**src/rtl/ceyloniac_pkg.sv**
```systemverilog
// Shared encodings and width for the Ceyloniac execute stage.
// The ALU output register and the multiply/divide unit both size off ALU_WIDTH.
package ceyloniac_pkg;

    localparam int ALU_WIDTH = 32;

    typedef enum logic [1:0] {
        MULU_LO = 2'b00,
        MULU_HI = 2'b01,
        DIVU_Q  = 2'b10,
        DIVU_R  = 2'b11
    } muldiv_op_t;

    typedef enum logic [1:0] {
        ST_IDLE = 2'b00,
        ST_MUL  = 2'b01,
        ST_DIV  = 2'b10,
        ST_DONE = 2'b11
    } muldiv_state_t;

endpackage

```
**src/rtl/ceyloniac_muldiv_step.sv**
```systemverilog
// One iteration of shift-add multiply or restoring divide.
// Purely combinational; the caller owns the accumulator registers.
module ceyloniac_muldiv_step #(
    parameter int W = 32
) (
    input  logic         div_mode,
    input  logic [W-1:0] hi,
    input  logic [W-1:0] lo,
    input  logic [W-1:0] b,
    output logic [W-1:0] hi_next,
    output logic [W-1:0] lo_next
);

    logic [W:0]   sum;
    logic [W:0]   r_sh;
    logic [W-1:0] diff;
    logic         fits;

    always_comb begin
        sum  = {1'b0, hi} + (lo[0] ? {1'b0, b} : '0);
        // The stored remainder is always below B, so only the shifted
        // value needs the extra bit.
        r_sh = {hi, lo[W-1]};
        fits = (r_sh >= {1'b0, b});
        diff = r_sh[W-1:0] - b;
        if (!div_mode) begin
            hi_next = sum[W:1];
            lo_next = {sum[0], lo[W-1:1]};
        end else if (fits) begin
            hi_next = diff;
            lo_next = {lo[W-2:0], 1'b1};
        end else begin
            hi_next = r_sh[W-1:0];
            lo_next = {lo[W-2:0], 1'b0};
        end
    end

endmodule

```
**src/rtl/ceyloniac_muldiv_unit.sv**
```systemverilog
// Iterative unsigned multiply/divide, one bit per clock, start/busy/done handshake.
// Result and divide-by-zero status hold until the next completion.
module ceyloniac_muldiv_unit
    import ceyloniac_pkg::*;
#(
    parameter int ALU_DATA_WIDTH = ALU_WIDTH
) (
    input  logic                      clk,
    input  logic                      reset,
    input  logic                      start,
    input  logic [1:0]                op,
    input  logic [ALU_DATA_WIDTH-1:0] operand_a,
    input  logic [ALU_DATA_WIDTH-1:0] operand_b,
    output logic                      busy,
    output logic                      done,
    output logic [ALU_DATA_WIDTH-1:0] result,
    output logic                      div_by_zero
);

    localparam int W     = ALU_DATA_WIDTH;
    localparam int CNT_W = $clog2(W) + 1;

    muldiv_state_t state, next_state;
    muldiv_op_t    op_q;
    logic [W-1:0]  b_q;
    logic [W-1:0]  acc_hi, acc_lo;
    logic [W-1:0]  step_hi, step_lo;
    logic [W-1:0]  result_next;
    logic [CNT_W-1:0] cnt;
    logic          accept, last_step, div_zero_now, finish;

    ceyloniac_muldiv_step #(.W(W)) u_step (
        .div_mode (op_q[1]),
        .hi       (acc_hi),
        .lo       (acc_lo),
        .b        (b_q),
        .hi_next  (step_hi),
        .lo_next  (step_lo)
    );

    always_ff @(posedge clk or posedge reset) begin
        if (reset) state <= ST_IDLE;
        else       state <= next_state;
    end

    always_comb begin
        accept       = start && (state == ST_IDLE || state == ST_DONE);
        last_step    = (cnt == CNT_W'(W - 1));
        div_zero_now = (state == ST_DIV) && (b_q == '0);
        next_state   = state;
        case (state)
            ST_IDLE: if (start) next_state = op[1] ? ST_DIV : ST_MUL;
            ST_MUL:  if (last_step) next_state = ST_DONE;
            ST_DIV:  if (div_zero_now || last_step) next_state = ST_DONE;
            ST_DONE: next_state = start ? (op[1] ? ST_DIV : ST_MUL) : ST_IDLE;
            default: next_state = ST_IDLE;
        endcase
    end

    always_comb begin
        busy   = (state == ST_MUL) || (state == ST_DIV);
        done   = (state == ST_DONE);
        finish = busy && (next_state == ST_DONE);
    end

    always_comb begin
        result_next = step_hi;
        if (div_zero_now)
            result_next = (op_q == DIVU_Q) ? '1 : acc_lo;
        else if (op_q == MULU_LO || op_q == DIVU_Q)
            result_next = step_lo;
    end

    always_ff @(posedge clk or posedge reset) begin
        if (reset) begin
            op_q        <= MULU_LO;
            b_q         <= '0;
            acc_hi      <= '0;
            acc_lo      <= '0;
            cnt         <= '0;
            result      <= '0;
            div_by_zero <= 1'b0;
        end else if (accept) begin
            op_q   <= muldiv_op_t'(op);
            b_q    <= operand_b;
            acc_hi <= '0;
            acc_lo <= operand_a;
            cnt    <= '0;
        end else if (busy) begin
            acc_hi <= step_hi;
            acc_lo <= step_lo;
            cnt    <= cnt + 1'b1;
            if (finish) begin
                result      <= result_next;
                div_by_zero <= div_zero_now;
            end
        end
    end

endmodule
```
**config.mk**
```make
export PLATFORM = ihp-sg13g2
export DESIGN_NAME = ceyloniac_muldiv_unit
export DESIGN_NICKNAME = d
export VERILOG_FILES = /design/src/rtl/ceyloniac_pkg.sv /design/src/rtl/ceyloniac_muldiv_step.sv /design/src/rtl/ceyloniac_muldiv_unit.sv
export SDC_FILE = /design/constraint.sdc
export NUM_CORES = 1
export LEC_CHECK = 0
export BUFFER_PORTS_ARGS = -buffer_cell sg13g2_buf_4
export CORE_ASPECT_RATIO = 0.5
export CORE_MARGIN = 22
export CORE_UTILIZATION = 54
export DETAILED_ROUTE_END_ITERATION = 12
export MAX_ROUTING_LAYER = Metal4
export PLACE_DENSITY = 0.74
export SLEW_MARGIN = 20
export SYNTH_ARGS = -nofsm -noshare
export SYNTH_HDL_FRONTEND = slang
export SYNTH_SLANG_ARGS = --single-unit
```
**constraint.sdc**
```tcl
create_clock -name clk -period 4.1 [get_ports clk]
set_input_delay 0.41 -clock clk [delete_from_list [all_inputs] [get_ports clk]]
set_output_delay 0.41 -clock clk [all_outputs]
set_load 0.01 [all_outputs]
```
==> metrics <==
max-cap violations=0; Simple-Gate Fraction of Synth Area=around a quarter; Synth Flop Type=dfrbpq_1; initial antenna violation count=0; Vias=~11000; Max Fclk=between 200 and 300 MHz; DRC viols=0; Hold Vio Cnt, Final=0; layout cell share with drive strength beyond 1=9.41%; number of top-level pins=roughly 100; syn_nets=~1600; cell taking the most area after synthesis=dfrbpq_1; crit path max-delay cell type=nand4_1; failing checks=max-fanout violations; WP data arrival=4.08 ns; min-delay worst type=input pin to flip-flop; XOR/XNOR share of the synthesized area=9.29%; row count=36; measured slew at the worst slew-check pin=approximately 0.39 ns; Initial Util=approximately 55%; status=finished, violations left; Final Instance Area=around 24000 µm²; ANT cells=0; post-route minimum period=roughly 3.8 ns; Vias/cell=roughly 6.7; GR peak layer=Metal2; Setup Fix Bufs, Post-CTS=0; first-pass GRT wire length=79500 µm; Metal2 usage=approximately a quarter; DR iter-0 viols=approximately 730; CTS tree=done; Final ANT Viol Nets=0; RSZ-0062 raised after global routing=false; global placement routability congestion=0.653; clk buf depth=3; Slew headroom=about 84%; sequential area share after synthesis=33.3%; Die Area=~58000 µm²; Routed WL=about 51000 µm; synth unique cells=35; drt wl/cell=between 30 and 40 µm; width of the chip=about 320 µm; Num CTS Buffers=~50; share of the synthesized area in the top cell type=33.3%; clock sink total=approximately 140; slowest stage delay, CP=between 0.3 and 0.4 ns; Post-Route Setup TNS=0 ns; synth cell count leaders=o21ai_1, nand2_1, dfrbpq_1; Final Util=63.1%; CP Max Fanout=8; CTS clk-pin slew, worst paths=approximately 0.030 ns; P&R area growth vs syn=15.4%; grt ovf=0; placed inst area=around 22000 µm²; hold buffers post-CTS=0; Compound-Gate Fraction of Synth Area=18.3%; final setup vio count=0; die height=182 µm; grt Metal3 use=20.1%; yosys synthesis warning count=1; depth of the CTS H-tree=5; Slew Viols, Final=0; max-fanout violation count=1; Metal4 Use GR=0.207%; Mapped Cells=about 1500; Clock Tree Root=buf_8; skew final=0.00788 ns; vias in the first global route=approximately 12000; mux contribution to synthesized area=under 10%; register bit total from synthesis=~140; crit path cell chain=buf_1 > nand3_1 > nand4_1 > nor3_2 > nor3_2 > nor4_1 > nor4_1 > a21o_2 > a21o_2 > a221oi_1 > o21ai_1 > o21ai_1 > nand4_1 > o21ai_1 > a22oi_1 > or3_1 > a221oi_1 > a21oi_1 > nor3_1 > o21ai_1; largest net degree at the start of global routing=17; TritonRoute pass-1 iters=5; Synth area leaders=dfrbpq_1, o21ai_1, mux2_1, xnor2_1, a21oi_1; PortBufs=between 100 and 150; Core Box Area=around 37000 µm²; top-count cell post-synth=o21ai_1; Final nets=about 1800; all-layer global routing usage=between 15 and 20%; final period utilization=between 90% and 100%; Crit path required time=approximately 4.4 ns; critical path endpoint category=flip-flop; largest family of logic cells by synthesized area=simple AND/OR/NAND/NOR gates; Clock Latency Late Sink=0.37 ns; # Taps=0; syn_area_per_cell=between 10 and 15 µm²; mapped cell area=about 20000 µm²; placed wire-length estimate=roughly 40000 µm; Worst path most repeated cell=o21ai_1; startpoint types=flip-flop; critical path type=flip-flop to flip-flop; Gates resized, CTS repair=0
[flip-flops by register name (all words and copies together), names as in the netlist]
signal / flops
acc_hi: 32
acc_lo: 32
b_q: 32
result: 32
cnt: 6
op_q: 2
state: 2
div_by_zero: 1
[critical path, delay by kind of cell (launching register included)]
| family | cells | cell delay, ns |
|---|---|---|
| AO/OA/AOI/OAI | 10 | 1.72 |
| buffers and inverters | 1 | 0.18 |
| flip-flops | 1 | 0.20 |
| AND/OR/NAND/NOR | 9 | 1.61 |
[worst paths after layout]
check                                   to  cells past startpoint  slack [ns]          start
worst max-delay path            result[30]                     20        0.26         b_q[1]
worst min-delay path               b_q[17]                      2        0.22  operand_b[17]
worst min register to register      cnt[3]                      2        0.29         cnt[3]
worst max register to register  result[30]                     20        0.26         b_q[1]
min in group asynchronous       acc_lo[23]                      3        0.47          reset
max in group asynchronous       acc_hi[11]                      6        2.67          reset
[cell families (layout without fill, tap and decap cells)]
| family | after synthesis | after routing |
|---|---|---|
| muxes | 81 | 81 |
| DFF | 139 | 139 |
| buffers and inverters | 185 | 381 |
| xor gates and xnor gates | 131 | 131 |
| and+or+nand+nor | 593 | 593 |
| AOI/OAI and AO/OA | 386 | 386 |
[through the flow]
| stage | hold slack (ns) | setup slack, ns | cells |
|---|---|---|---|
| after floorplan | 0.262 | 1.11 | 1515 |
| after global placement | 0.275 | 0.571 | 1651 |
| after detailed placement | 0.279 | 0.404 | 1651 |
| after CTS | 0.202 | 0.410 | 1711 |
| after global routing | 0.190 | 0.110 | 1711 |
| final | 0.224 | 0.261 | 1711 |
[final cells by class]
class                           instances  area (µm²)
Clock buffer                           49        1500
Timing Repair Buffer                  276        2750
Clock inverter                         11        59.9
Fill cell                            1904       13800
Inverter                               45         245
Sequential cell                       139        6810
Multi-Input combinational cell       1191       12200
[per-layer routing]
metal   routed length, µm  vias to the layer above  share of wire, %
Metal3              24700                      455                48
Metal5                  0                        -                 0
Metal4               2370                        0               4.6
Metal1                  -                     5661                 -
Metal2              24300                     5281                47
[placed cells by master (no fill, tap or decap), drive strengths merged]
cell type    n
a21o        20
a21oi      137
a221oi      19
a22oi       28
and2        26
and3        10
and4         1
buf        325
dfrbpq     139
inv         56
mux2        81
nand2      157
nand2b      78
nand3       31
nand3b      30
nand4       13
nor2       134
nor2b       24
nor3        37
nor4        20
o21ai      182
or2         22
or3          6
or4          4
xnor2       95
xor2        36
Power is left out: the tool's default activity adds up to more than one toggle a clock period on the data nets, which glitch-free logic cannot reach.
